$ cat src/rtl/calc_pkg.sv
// Shared definitions for the calculator sequencing controller.
// Holds the key code map, FSM state encodings, operator encoding and
// default operand/result sizing. No ports; imported by calc_ctrl and
// calc_mul_seq.
package calc_pkg;

  localparam int DEF_MAX_DIGITS = 4;
  localparam int DEF_OPB_W      = 14;
  localparam int DEF_RES_W      = 28;
  localparam int DEF_RES_MAX    = 99_999_999;

  localparam logic [3:0] KEY_ADD = 4'hA;
  localparam logic [3:0] KEY_SUB = 4'hB;
  localparam logic [3:0] KEY_MUL = 4'hC;
  localparam logic [3:0] KEY_EQ  = 4'hD;
  localparam logic [3:0] KEY_CLR = 4'hE;
  localparam logic [3:0] KEY_BSP = 4'hF;

  localparam logic [2:0] ST_ENTER_A = 3'd0;
  localparam logic [2:0] ST_ENTER_B = 3'd1;
  localparam logic [2:0] ST_CALC    = 3'd2;
  localparam logic [2:0] ST_CHECK   = 3'd3;
  localparam logic [2:0] ST_SHOW    = 3'd4;
  localparam logic [2:0] ST_ERR     = 3'd5;

  typedef enum logic [1:0] {
    OP_NONE = 2'd0,
    OP_ADD  = 2'd1,
    OP_SUB  = 2'd2,
    OP_MUL  = 2'd3
  } op_e;

  function automatic op_e key_to_op(input logic [3:0] key);
    op_e op;
    case (key)
      KEY_ADD: op = OP_ADD;
      KEY_SUB: op = OP_SUB;
      KEY_MUL: op = OP_MUL;
      default: op = OP_NONE;
    endcase
    return op;
  endfunction

endpackage

$ cat src/rtl/calc_mul_seq.sv
// Sequential unsigned shift-add multiplier.
// Ports:
//   clk, rst_n  system clock, async active-low reset
//   i_start     load operands and begin; ignored while running
//   i_abort     synchronous abort, returns to idle
//   i_a, i_b    unsigned multiplicand / multiplier
//   o_done      high during the final iteration; o_prod is final next cycle
//   o_prod      product accumulator
// One multiplier bit is consumed per cycle, LSB first, B_W cycles total.
module calc_mul_seq
  import calc_pkg::*;
#(
  parameter int A_W = DEF_RES_W,
  parameter int B_W = DEF_OPB_W
) (
  input  logic               clk,
  input  logic               rst_n,
  input  logic               i_start,
  input  logic               i_abort,
  input  logic [A_W-1:0]     i_a,
  input  logic [B_W-1:0]     i_b,
  output logic               o_done,
  output logic [A_W+B_W-1:0] o_prod
);

  localparam int P_W   = A_W + B_W;
  localparam int CNT_W = $clog2(B_W);

  logic             r_run;
  logic [CNT_W-1:0] r_cnt;
  logic [P_W-1:0]   r_mcand;
  logic [B_W-1:0]   r_mplier;
  logic [P_W-1:0]   r_acc;
  logic             w_last;

  assign w_last = (r_cnt == CNT_W'(B_W - 1));
  assign o_done = r_run & w_last;
  assign o_prod = r_acc;

  always_ff @(posedge clk or negedge rst_n) begin
    if (!rst_n) begin
      r_run    <= 1'b0;
      r_cnt    <= '0;
      r_mcand  <= '0;
      r_mplier <= '0;
      r_acc    <= '0;
    end else if (i_abort) begin
      r_run <= 1'b0;
      r_cnt <= '0;
    end else if (!r_run) begin
      if (i_start) begin
        r_run    <= 1'b1;
        r_cnt    <= '0;
        r_mcand  <= {{B_W{1'b0}}, i_a};
        r_mplier <= i_b;
        r_acc    <= '0;
      end
    end else begin
      if (r_mplier[0]) r_acc <= r_acc + r_mcand;
      r_mcand  <= {r_mcand[P_W-2:0], 1'b0};
      r_mplier <= {1'b0, r_mplier[B_W-1:1]};
      r_cnt    <= r_cnt + CNT_W'(1);
      if (w_last) r_run <= 1'b0;
    end
  end

endmodule

$ cat src/rtl/calc_ctrl.sv
// Calculator sequencing controller: operand entry, operator latch,
// add/sub, sequential multiply, range check and result hold.
// Ports:
//   clk, rst_n  system clock, async active-low reset
//   key_valid   one-cycle strobe qualifying key_code
//   key_code    0-9 digit, A + , B - , C * , D = , E clear, F backspace
//   disp_val    signed value for the digit display
//   busy        arithmetic in progress (CALC/CHECK)
//   err         sticky out-of-range flag, cleared by clear key
//   op_pending  latched operator (0 none, 1 add, 2 sub, 3 mul)
//
// state    | meaning
// ENTER_A  | collecting first operand digits
// ENTER_B  | operator latched, collecting second operand digits
// CALC     | add/sub for one cycle, or waiting on the multiplier
// CHECK    | range check of the full-width result
// SHOW     | result held on display, A = result
// ERR      | result out of range, only clear is accepted
module calc_ctrl
  import calc_pkg::*;
#(
  parameter int MAX_DIGITS = DEF_MAX_DIGITS,
  parameter int OPB_W      = DEF_OPB_W,
  parameter int RES_W      = DEF_RES_W,
  parameter int RES_MAX    = DEF_RES_MAX
) (
  input  logic                    clk,
  input  logic                    rst_n,
  input  logic                    key_valid,
  input  logic [3:0]              key_code,
  output logic signed [RES_W-1:0] disp_val,
  output logic                    busy,
  output logic                    err,
  output logic [1:0]              op_pending
);

  localparam int ACC_W = RES_W + OPB_W;
  localparam int CNT_W = $clog2(MAX_DIGITS + 1);
  localparam logic [ACC_W-1:0] LP_RES_MAX = ACC_W'(RES_MAX);

  logic [2:0]       r_state;
  logic [OPB_W-1:0] r_entry;
  logic [CNT_W-1:0] r_cnt;
  logic [RES_W-1:0] r_a;
  logic [OPB_W-1:0] r_b;
  op_e              r_op;
  logic             r_chain;
  op_e              r_chain_op;
  logic [ACC_W-1:0] r_acc;
  logic [RES_W-1:0] r_disp;
  logic             r_err;

  logic             w_is_digit, w_is_op, w_is_eq, w_is_clr, w_is_bsp;
  op_e              w_key_op;
  logic             w_clr;
  logic             w_calc_go;
  logic             w_mul_start;
  logic             w_mul_done;
  logic [ACC_W-1:0] w_prod;
  logic [RES_W-1:0] w_a_mag;
  logic [OPB_W-1:0] w_b_opnd;
  logic [OPB_W-1:0] w_entry_dig;
  logic [OPB_W-1:0] w_entry_bsp;
  logic [ACC_W-1:0] w_a_ext, w_b_ext;
  logic [ACC_W-1:0] w_mag;
  logic             w_neg;
  logic             w_ovf;
  logic [RES_W-1:0] w_res;

  assign w_is_digit = (key_code <= 4'd9);
  assign w_is_op    = (key_code == KEY_ADD) || (key_code == KEY_SUB) || (key_code == KEY_MUL);
  assign w_is_eq    = (key_code == KEY_EQ);
  assign w_is_clr   = (key_code == KEY_CLR);
  assign w_is_bsp   = (key_code == KEY_BSP);
  assign w_key_op   = key_to_op(key_code);
  assign w_clr      = key_valid && w_is_clr;

  // A chained operator in ENTER_B with digits behaves as '=' first.
  assign w_calc_go = key_valid &&
                     (((r_state == ST_ENTER_B) && (w_is_eq || (w_is_op && (r_cnt != '0)))) ||
                      ((r_state == ST_SHOW) && w_is_eq));
  assign w_mul_start = w_calc_go && (r_op == OP_MUL);

  // In SHOW, '=' repeats with the last B; otherwise B is the fresh entry.
  assign w_b_opnd = (r_state == ST_SHOW) ? r_b : r_entry;
  assign w_a_mag  = r_a[RES_W-1] ? (-r_a) : r_a;

  assign w_entry_dig = (r_entry * OPB_W'(10)) + OPB_W'(key_code);
  assign w_entry_bsp = r_entry / OPB_W'(10);

  assign w_a_ext = {{OPB_W{r_a[RES_W-1]}}, r_a};
  assign w_b_ext = {{RES_W{1'b0}}, r_b};

  calc_mul_seq #(
    .A_W (RES_W),
    .B_W (OPB_W)
  ) u_mul (
    .clk     (clk),
    .rst_n   (rst_n),
    .i_start (w_mul_start),
    .i_abort (w_clr),
    .i_a     (w_a_mag),
    .i_b     (w_b_opnd),
    .o_done  (w_mul_done),
    .o_prod  (w_prod)
  );

  // Multiply runs on |A|; the sign of A is reapplied after the range check.
  always_comb begin
    w_neg = 1'b0;
    w_mag = '0;
    if (r_op == OP_MUL) begin
      w_neg = r_a[RES_W-1];
      w_mag = w_prod;
    end else begin
      w_neg = r_acc[ACC_W-1];
      w_mag = w_neg ? (-r_acc) : r_acc;
    end
  end

  assign w_ovf = (w_mag > LP_RES_MAX);
  assign w_res = w_neg ? (-w_mag[RES_W-1:0]) : w_mag[RES_W-1:0];

  always_ff @(posedge clk or negedge rst_n) begin
    if (!rst_n) begin
      r_state    <= ST_ENTER_A;
      r_entry    <= '0;
      r_cnt      <= '0;
      r_a        <= '0;
      r_b        <= '0;
      r_op       <= OP_NONE;
      r_chain    <= 1'b0;
      r_chain_op <= OP_NONE;
      r_acc      <= '0;
      r_disp     <= '0;
      r_err      <= 1'b0;
    end else if (w_clr) begin
      r_state    <= ST_ENTER_A;
      r_entry    <= '0;
      r_cnt      <= '0;
      r_a        <= '0;
      r_b        <= '0;
      r_op       <= OP_NONE;
      r_chain    <= 1'b0;
      r_chain_op <= OP_NONE;
      r_acc      <= '0;
      r_disp     <= '0;
      r_err      <= 1'b0;
    end else begin
      case (r_state)
        ST_ENTER_A, ST_ENTER_B: begin
          if (key_valid) begin
            if (w_is_digit) begin
              if (r_cnt != CNT_W'(MAX_DIGITS)) begin
                r_entry <= w_entry_dig;
                r_disp  <= RES_W'(w_entry_dig);
                // leading zeros do not consume a digit position
                if ((r_entry != '0) || (key_code != 4'd0)) r_cnt <= r_cnt + CNT_W'(1);
              end
            end else if (w_is_bsp) begin
              r_entry <= w_entry_bsp;
              r_disp  <= RES_W'(w_entry_bsp);
              if (r_cnt != '0) r_cnt <= r_cnt - CNT_W'(1);
            end else if (w_is_op) begin
              if (r_state == ST_ENTER_A) begin
                r_a     <= RES_W'(r_entry);
                r_disp  <= RES_W'(r_entry);
                r_op    <= w_key_op;
                r_entry <= '0;
                r_cnt   <= '0;
                r_state <= ST_ENTER_B;
              end else if (r_cnt == '0) begin
                r_op <= w_key_op;
              end else begin
                r_b        <= r_entry;
                r_chain    <= 1'b1;
                r_chain_op <= w_key_op;
                r_entry    <= '0;
                r_cnt      <= '0;
                r_state    <= ST_CALC;
              end
            end else if (w_is_eq && (r_state == ST_ENTER_B)) begin
              r_b     <= r_entry;
              r_chain <= 1'b0;
              r_entry <= '0;
              r_cnt   <= '0;
              r_state <= ST_CALC;
            end
          end
        end
        ST_SHOW: begin
          if (key_valid) begin
            if (w_is_digit) begin
              r_entry <= OPB_W'(key_code);
              r_cnt   <= (key_code != 4'd0) ? CNT_W'(1) : '0;
              r_disp  <= RES_W'(key_code);
              r_op    <= OP_NONE;
              r_state <= ST_ENTER_A;
            end else if (w_is_op) begin
              r_op    <= w_key_op;
              r_state <= ST_ENTER_B;
            end else if (w_is_eq) begin
              r_chain <= 1'b0;
              r_state <= ST_CALC;
            end
          end
        end
        ST_CALC: begin
          if (r_op == OP_MUL) begin
            if (w_mul_done) r_state <= ST_CHECK;
          end else begin
            r_acc   <= (r_op == OP_SUB) ? (w_a_ext - w_b_ext) : (w_a_ext + w_b_ext);
            r_state <= ST_CHECK;
          end
        end
        ST_CHECK: begin
          if (w_ovf) begin
            r_err   <= 1'b1;
            r_disp  <= '0;
            r_state <= ST_ERR;
          end else begin
            r_disp <= w_res;
            r_a    <= w_res;
            if (r_chain) begin
              r_op    <= r_chain_op;
              r_chain <= 1'b0;
              r_state <= ST_ENTER_B;
            end else begin
              r_state <= ST_SHOW;
            end
          end
        end
        ST_ERR: begin
        end
        default: r_state <= ST_ENTER_A;
      endcase
    end
  end

  assign disp_val   = r_disp;
  assign busy       = (r_state == ST_CALC) || (r_state == ST_CHECK);
  assign err        = r_err;
  assign op_pending = r_op;

endmodule

$ cat config.mk
export PLATFORM = asap7
export DESIGN_NAME = calc_ctrl
export DESIGN_NICKNAME = d
export VERILOG_FILES = /design/src/rtl/calc_pkg.sv /design/src/rtl/calc_mul_seq.sv /design/src/rtl/calc_ctrl.sv
export SDC_FILE = /design/constraint.sdc
export NUM_CORES = 1
export LEC_CHECK = 0
export BUFFER_PORTS_ARGS = -buffer_cell BUFx2_ASAP7_75t_R
export CORE_MARGIN = 1
export CORE_UTILIZATION = 64
export CORNER = BC
export DETAILED_ROUTE_END_ITERATION = 8
export PLACE_DENSITY_LB_ADDON = 0.3
export SETUP_SLACK_MARGIN = 30.0
export SLEW_MARGIN = 25
export SYNTH_ARGS = -nofsm -noshare
export SYNTH_HDL_FRONTEND = slang
export SYNTH_SLANG_ARGS = --single-unit
$ cat constraint.sdc
# times in ps, capacitances in fF
create_clock -name clk -period 485 [get_ports clk]
set_input_delay 48.5 -clock clk [delete_from_list [all_inputs] [get_ports clk]]
set_output_delay 48.5 -clock clk [all_outputs]
set_load 1 [all_outputs]
==> results.cfg, run 1 <==
[run_status]
status = completed

[finish]
drive_gt1_frac = 0.363
n_fill_cell = 2234
final_cells = 2641
diodes = 0
syn_to_final_growth_pct = 7.25
multiInputGateArea_um2 = 191
fin_nets = 2490
register_area_um2 = 86.4

[critical_path]
path_cells = NOR2x1 > FAx1 > MAJx2 > AOI211x1 > AO21x2 > AO21x2 > AOI21x1 > OR3x1 > AO21x1 > AO21x1 > MAJx2 > OA22x2 > OA211x2 > OA31x2 > OR3x1 > AOI221x1 > NOR3x1 > OA211x2 > AO221x1
crit_path_start_kind = flip-flop
crit_fanout = 4
rr_worst_depth = 19
regToRegSetupSlack_ps = 27
worstSetupPathType = flip-flop to flip-flop
cpMaxStageDelayCell = DFFASRHQNx1
crit_arrival_ps = 516
cp_slowest_stage_delay_ps = 48
r2r_start = u_mul.o_prod[0]
crit_path_end_kind = flip-flop
cp.required_ps = 543
reg2reg_to = u_mul.o_prod[40]
crit_buf_inv = 0
crit_family = compound AO/OA/AOI/OAI gates

[yosys]
yosysUniqueCellTypes = 53
synth_area_per_cell_um2 = 0.132
synth.top_cells.by_count = 228 x DFFASRHQNx1, 223 x AO21x1, 188 x BUFx2, 168 x XNOR2x2, 165 x INVx1
synth_simple_gate_area_frac = 0.191
synth_cells = 2265
synth_comb_area_leader = compound AO/OA/AOI/OAI gates
yosysMostFrequentCell = DFFASRHQNx1
synth_top_area_cell = DFFASRHQNx1
syn_area_um2 = 298
synth_seq_cells = 228
yosys_warnings = 1
synth-adder-area-share = 0.0213
synth_xor_xnor_area_share = 0.125
synth-compound-area-share = 0.298
yosysTopAreaCellShare = 0.290
async_reset_ff_frac = 1.00
synth.yosys.seq_area_share = 0.290
ys.flop_type = DFFASRHQNx1
synth_area_leaders = DFFASRHQNx1 29%, XNOR2x2 9.0%, AO21x1 6.5%

[detailed_routing]
vias = 22641
drc = 0
detail-route-antenna-nets = 0
drt_iter0_drc = 604
m2Wirelength_um = 2160
wl_m3_um = 3540
m4_length_um = 840
via_per_inst = 8.57
first_pass_iters = 4
wire_per_inst_um = 2.55
drt_wl_total_um = 6730

[floorplan]
initial_utilization = 0.649
chipHeight_um = 23.6
num_rows = 79
dieArea_um2 = 557
core_area_um2 = 460
dieWidth_um = 23.6
ios = 39

[cts]
htreeDepth = 1
cts_tree = built
clock-root-buffer = BUFx8
clock_path_buffers = 3
clock_sinks = 228
path_clk_slew_ps = 22
clock_latency_ps = 67
cts_buffers = 14

[placed_design]
gp_congestion = 0.613
io_buffer_count = 38
hpwlAfterDp_um = 5000
dp_cells = 2552

[grt]
m4_usage = 0.0257
grt_max_degree = 103
busiest_layer = M2
overflow = 0
grt_use_m2 = 0.324
grt_use_total = 0.140
use_m3 = 0.307
grt_pass1_wl_um = 10300
grt_pass1_vias = 19898

[power]
p_per_area_nw_per_um2 = 26800
power_mw = 8.58
leakage_nw = 190
irDropWorstVdd_mv = 11.3

[timing]
worst_pin_slew_ps = 231
rsz0062_at_grt = true
fin_crit_sh = 0.944
setup_viol = 0
skew_ps = 9.57
drv_slew = 0
period_needed_ps = 458
clock.fmax_ghz = 2.18
tns_ps = 0
hold_viol = 0
maxSlewHeadroom = 0.278

[flow_run]
drv_cap = 0

[hold_path]
min_path_type = input pin to asynchronous set/reset pin
metrics by stage:
stage / hold slack, ps / cell area, um2 / utilization / worst slack [ps]
after floorplan: 31.6 / 308 / - / 38.7
after global placement: 38.2 / 307 / 0.668 / 21.3
after detailed placement: 38.4 / 307 / 0.668 / 15.9
after CTS: 7.84 / 315 / 0.685 / 28.4
after global routing: 4.18 / 320 / 0.696 / 19.5
final: 3.24 / 320 / 0.696 / 27.3
worst max-delay path by stage:
stage | from | end | slack, ps | cells after the start
floorplan | op_pending[1] | r_acc[26] | 39 | 19
global placement | r_acc[4] | disp_val[27] | 21 | 16
detailed placement | r_entry[12] | r_entry[0] | 16 | 17
CTS | u_mul.r_mcand[1] | u_mul.o_prod[40] | 28 | 19
global route | u_mul.o_prod[0] | u_mul.o_prod[40] | 19 | 19
finish | u_mul.o_prod[0] | u_mul.o_prod[40] | 27 | 19
flip-flops by register name, summed over array words and instances, names as in the netlist, 4 cells and up:
register        count
disp_val           28
r_a                28
r_acc              29
r_b                14
r_entry            14
u_mul.o_prod       42
u_mul.r_cnt         4
u_mul.r_mcand      42
u_mul.r_mplier     14
power by group:
group | leakage (nW) | switching [mW] | total (mW) | internal [mW]
combinational | 160 | 2.98 | 6.40 | 3.43
clock | 5.23 | 0.263 | 0.560 | 0.297
sequential | 25.3 | 0.528 | 1.62 | 1.09
timing repair:
| action | 4_1_cts | 5_1_grt |
|---|---|---|
| pin swaps | 3 | 38 |
| hold buffers | 1 | 0 |
| setup buffers | 17 | 44 |
| endpoints found under the setup margin | 36 | 46 |
| endpoints found under the hold margin | 8 | 0 |
| resized for setup | 18 | 24 |
| gates cloned | 0 | 2 |
kinds of logic (layout without fill, tap and decap cells):
group                    Yosys count  in the layout
XOR/XNOR                         232            232
other                              1            228
buffers and inverters            366            356
AND/OR/NAND/NOR                  620            621
adder cells (fa/ha/maj)           44             44
flip-flops                       228            228
AO/OA/AOI/OAI                    774            774
layer usage:
| metal | share of wire | vias to the layer above |
|---|---|---|
| M3 | 0.53 | 1747 |
| M5 | 0.026 | 2 |
| M2 | 0.32 | 12623 |
| M6 | 0.00045 | 0 |
| M1 | - | 8144 |
| M4 | 0.12 | 125 |
| M7 | 0 | - |
tightest hold or removal path: cells and delay by family:
family	cells	cell delay (ps)
buffers and inverters	3	39
cells in the final DEF, fill, tap and decap left out, drive strengths merged, types with 49 or more instances in the layout:
cell,n
AND2,95
AND3,107
AO21,225
AOI21,72
BUF,185
DFFASRHQN,228
INV,171
NAND2,98
NOR2,49
OA21,105
OA211,97
OAI21,97
OAI22,66
OR2,78
OR3,117
TIEHI,228
XNOR2,169
XOR2,63
layout make-up:
class | instances | share of cell area
multi-input cells | 1671 | 0.596
flip-flops and latches | 228 | 0.270
repair buffers | 164 | 0.0476
tie cells | 228 | 0.0312
inverters | 168 | 0.0235
clock buffers | 21 | 0.0162
well taps | 158 | 0.0144
clock inverters | 3 | 0.000820
(Power assumes the default switching activity.)
==> run 2, diff against run 1 <==
- BUFFER_PORTS_ARGS: -buffer_cell BUFx2_ASAP7_75t_R -> -buffer_cell BUFx3_ASAP7_75t_R
- CELL_PAD_IN_SITES_DETAIL_PLACEMENT: unset -> 1
- CELL_PAD_IN_SITES_GLOBAL_PLACEMENT: unset -> 2
- CORE_UTILIZATION: 64 -> 44
- CTS_CLUSTER_SIZE: unset -> 28
==> run 2 against run 1 <==
Effect of this change: register-to-register slack improved by 4 ps; power increased by 2.2%; global-route usage decreased by 2.8 points; setup slack improved by 3.8 ps; clock power increased by 11%; critical path depth unchanged; sequential share of layout area decreased by 0.55 points; utilization decreased by 21 points; wire length increased by 14%; first-iteration DRC count decreased by 15%; via count decreased by 0.63%; combinational power increased by 2%; largest cell class unchanged; highest routed layer is now M5.
==> results.cfg, run 2 (synthesis results as in run 1) <==
[critical_path]
worstSetupPathType = flip-flop to flip-flop
timing.critical_path.from = u_mul.o_prod[1]
rr_worst_depth = 19
crit_path_start_kind = flip-flop
reg2reg_to = u_mul.o_prod[40]
crit_path_end_kind = flip-flop
r2r_start = u_mul.o_prod[1]
crit_fanout = 4
crit_arrival_ps = 514
regToRegSetupSlack_ps = 31
cp.required_ps = 545

[detailed_routing]
via_per_inst = 8.17
wire_per_inst_um = 2.77
detail-route-antenna-nets = 0
m4_length_um = 467
drt_wl_total_um = 7630
m2Wirelength_um = 2920
drc = 0
vias = 22499
drt_iter0_drc = 516
first_pass_iters = 4
wl_m3_um = 4120

[floorplan]
ios = 39
num_rows = 96
chipHeight_um = 28.0
dieWidth_um = 28.0
core_area_um2 = 673
initial_utilization = 0.443
dieArea_um2 = 786

[finish]
final_cell_area_um2 = 327
final_cell_mix = 228 x DFFASRHQNx1, 228 x TIEHIx1, 216 x AO21x1
drive_gt1_frac = 0.372
diodes = 0
fin_nets = 2521
n_fill_cell = 4406
syn_to_final_growth_pct = 9.47

[timing]
fin_crit_sh = 0.936
setup_viol = 0
tns_ps = 0
hold_viol = 0
worst_pin_slew_ps = 195
clock.fmax_ghz = 2.20
drv_slew = 0
skew_ps = 7.21
period_needed_ps = 454
maxSlewHeadroom = 0.391
rsz0062_at_grt = true

[cts]
clock_sinks = 228
cts_buffers = 16
clock-root-buffer = BUFx8
clock_latency_ps = 68
htreeDepth = 1
cts_tree = built
path_clk_slew_ps = 14
clock_path_buffers = 3

[power]
power_mw = 8.76
irDropWorstVdd_mv = 6.82
p_per_area_nw_per_um2 = 26800
leakage_nw = 195

[grt]
grt_pass1_wl_um = 11500
grt_pass1_vias = 20583
grt_max_degree = 92
grt_use_total = 0.112
overflow = 0

[placed_design]
io_buffer_count = 38
placed_area_um2 = 311
gp_congestion = 0.571
hpwlAfterDp_um = 5730

[hold_path]
min_path_type = input pin to asynchronous set/reset pin

[flow_run]
drv_cap = 0

[run_status]
status = completed
run 2: how the worst max path moves through the flow:
stage,slack [ps],to,cells past startpoint
2_1_floorplan,39,r_acc[26],19
3_3_place_gp,17,u_mul.o_prod[40],19
3_5_place_dp,14,u_mul.o_prod[40],19
4_1_cts,25,u_mul.o_prod[40],19
5_1_grt,18,u_mul.o_prod[40],19
6_report,31,u_mul.o_prod[40],19
run 2: per-stage QoR:
step	hold slack [ps]	worst slack, ps	util	std cells
6_report	8.21	31.1	0.485	2755
5_1_grt	6.91	18.1	0.485	2755
4_1_cts	0.791	24.8	0.476	2700
3_5_place_dp	38.4	13.7	0.462	2646
3_3_place_gp	37.2	17.1	0.462	2646
2_1_floorplan	31.6	38.7	-	2492
run 2: cell type report:
cell class / count / area, um2 / area share
multi-input cells: 1670 / 191 / 0.584
repair buffers: 194 / 18.3 / 0.0560
tie cells: 228 / 9.97 / 0.0305
inverters: 168 / 7.54 / 0.0231
flip-flops and latches: 228 / 86.4 / 0.265
clock buffers: 22 / 5.86 / 0.0179
clock inverters: 4 / 0.627 / 0.00192
well taps: 241 / 7.03 / 0.0215
run 2: metal layers:
metal,GRT usage,vias up,share of wire
M5,0.0125,0,0.016
M4,0.0104,81,0.061
M1,-,8206,-
M7,0,-,0
M3,0.256,970,0.54
M2,0.262,13242,0.38
M6,0,0,0
run 2: timing repair:
action,CTS,global route
endpoints found under the setup margin,10,58
setup buffers,27,52
hold buffers,1,1
pin swaps,7,49
endpoints found under the hold margin,7,12
gates resized for setup,16,33
gates cloned,0,1
run 2: worst max-delay path, cell delays in order, from the launching register on:
cell         delay, ps
DFFASRHQNx1         47
INVx2               13
FAx1                21
MAJx2               29
AOI211x1            15
AO21x2              22
AO21x2              21
AOI21x1             10
OR3x1               24
AO21x1              18
AO21x1              19
MAJx2               21
OA22x2              20
OA211x2             31
OA31x2              20
OR3x1               26
AOI221x1            19
NOR3x1              21
OA211x2             24
AO221x1             23
run 2: power by group:
part | internal, mW | switching [mW]
sequential | 1.09 | 0.516
clock | 0.344 | 0.279
combinational | 3.50 | 3.03
==> run 3, diff against run 2 <==
- CORE_MARGIN: 1 -> 0.75
- MAX_ROUTING_LAYER: unset -> M5
==> run 3 against run 2 <==
Effect of this change: clock skew rose by 1.7 ps; sequential share of layout area up 0.26 points; largest power group unchanged; combinational power barely moved; power shrank 0.17%; critical path depth fell by 2; wire length up 0.45%; maximum frequency shrank 0.72%; setup slack got worse by 3.3 ps; first-iteration DRC count is 13% higher; sequential power is essentially flat; final cell count fell by 0.76%; count of clock-buffer cells in the layout fell by 2.
==> results.cfg, run 3 (synthesis results as in run 1) <==
[run_status]
status = completed

[cts]
path_clk_slew_ps = 14
cts_buffers = 16
cts_tree = built
clock-root-buffer = BUFx8
clock_sinks = 228
clock_path_buffers = 3
htreeDepth = 1
clock_latency_ps = 69

[flow_run]
drv_cap = 0

[critical_path]
crit_arrival_ps = 506
cp.required_ps = 534
worstSetupPathType = flip-flop to flip-flop
crit_path_start_kind = flip-flop
rr_worst_depth = 17
crit_fanout = 6
reg2reg_to = r_entry[0]
crit_path_end_kind = flip-flop
regToRegSetupSlack_ps = 28
r2r_start = r_entry[9]

[finish]
final_cell_mix = 228 x DFFASRHQNx1, 228 x TIEHIx1, 217 x AO21x1
utilization = 0.480
fin_nets = 2498
drive_gt1_frac = 0.366
syn_to_final_growth_pct = 8.42
final_cells = 2734
diodes = 0

[detailed_routing]
drt_wl_total_um = 7670
via_per_inst = 8.18
vias = 22371
wire_per_inst_um = 2.80
detail-route-antenna-nets = 0
drt_iter0_drc = 581
first_pass_iters = 6
drc = 0

[floorplan]
num_rows = 96
core_area_um2 = 675
chipHeight_um = 27.5
dieWidth_um = 27.5
initial_utilization = 0.442
dieArea_um2 = 759
ios = 39

[grt]
grt_use_total = 0.153
overflow = 0
grt_pass1_wl_um = 11500
grt_max_degree = 81
grt_pass1_vias = 20212

[placed_design]
io_buffer_count = 38
preCtsSetupSlack_ps = 8.92
dp_cells = 2647
gp_congestion = 0.621
hpwlAfterDp_um = 5770

[timing]
skew_ps = 8.96
clock.fmax_ghz = 2.19
maxSlewHeadroom = 0.266
setup_viol = 0
period_needed_ps = 457
fin_crit_sh = 0.943
worst_pin_slew_ps = 235
drv_slew = 0
rsz0062_at_grt = true
hold_viol = 0
fin_ws_ps = 27.8
tns_ps = 0

[power]
leakage_nw = 191
irDropWorstVdd_mv = 6.90
power_mw = 8.75
p_per_area_nw_per_um2 = 27000

[hold_path]
min_path_type = input pin to asynchronous set/reset pin
==> run 3: cell types whose count changed in the layout (fill, tap and decap cells not counted), moves of 2 or more <==
cell,change
BUFx3,-22
BUFx6f,-6
INVx3,+4
BUFx12,-3
AND2x2,+2
AO221x1,-2
AO221x2,+2
INVx1,+2
NAND2x2,+2
==> run 3: stage by stage <==
step                instance area, um2  hold slack (ps)
floorplan                          308             31.6
global placement                   311             37.9
detailed placement                 311             37.7
CTS                                320             8.41
global route                       324             9.92
finish                             324             10.8
==> run 3: how the worst max path moves through the flow <==
stage,from,to,slack [ps],cells after the start
detailed placement,r_acc[4],disp_val[17],9,16
CTS,r_entry[9],r_entry[0],30,18
floorplan,op_pending[1],r_acc[26],39,19
global placement,r_acc[4],disp_val[17],10,16
finish,r_entry[9],r_entry[0],28,17
global route,r_b[1],r_acc[26],17,18
==> run 3: layer usage <==
layer	track usage	wire length [um]	up-vias
M3	0.259	4040	927
M2	0.285	3060	13213
M4	0.0143	498	66
M7	-	0	-
M6	-	0	0
M1	-	-	8165
M5	0.0102	74	0
==> run 3: what timing repair did <==
action                                  4_1_cts  5_1_grt
hold buffers                                  3        0
cloned                                        0        4
hold endpoints to repair                     35        0
setup buffers                                24       28
endpoints found under the setup margin       44       46
pin swaps                                    22       31
gates resized for setup                      24       17
==> run 3: where the power goes <==
group          leakage [nW]  switching (mW)  internal [mW]
registers              25.3           0.517           1.09
logic                   160            3.06           3.49
clock network          5.70           0.285          0.314
total                   191            3.86           4.89
==> run 3: worst max-delay path, cell delays in order, from the launching register on <==
cell         delay [ps]
DFFASRHQNx1          53
BUFx6f               21
OR3x1                24
OA211x2              27
OA21x2               20
OR4x2                37
AND4x1               17
OR4x2                40
MAJx2                25
OR2x2                20
AO221x1              22
OA211x2              23
AO211x2              21
MAJx2                20
OR2x2                16
AO21x1               17
OA211x2              24
AOI21x1               9
==> run 3: cell type report <==
type                       instances  area (um2)
timing repair buffer             167        15.5
tap                              241        7.03
clock buffer                      20        5.34
fill                            4417         351
multi-input combinational       1674         191
clock inverter                     8       0.627
inverter                         168        7.49
tie                              228        9.97
sequential                       228        86.4
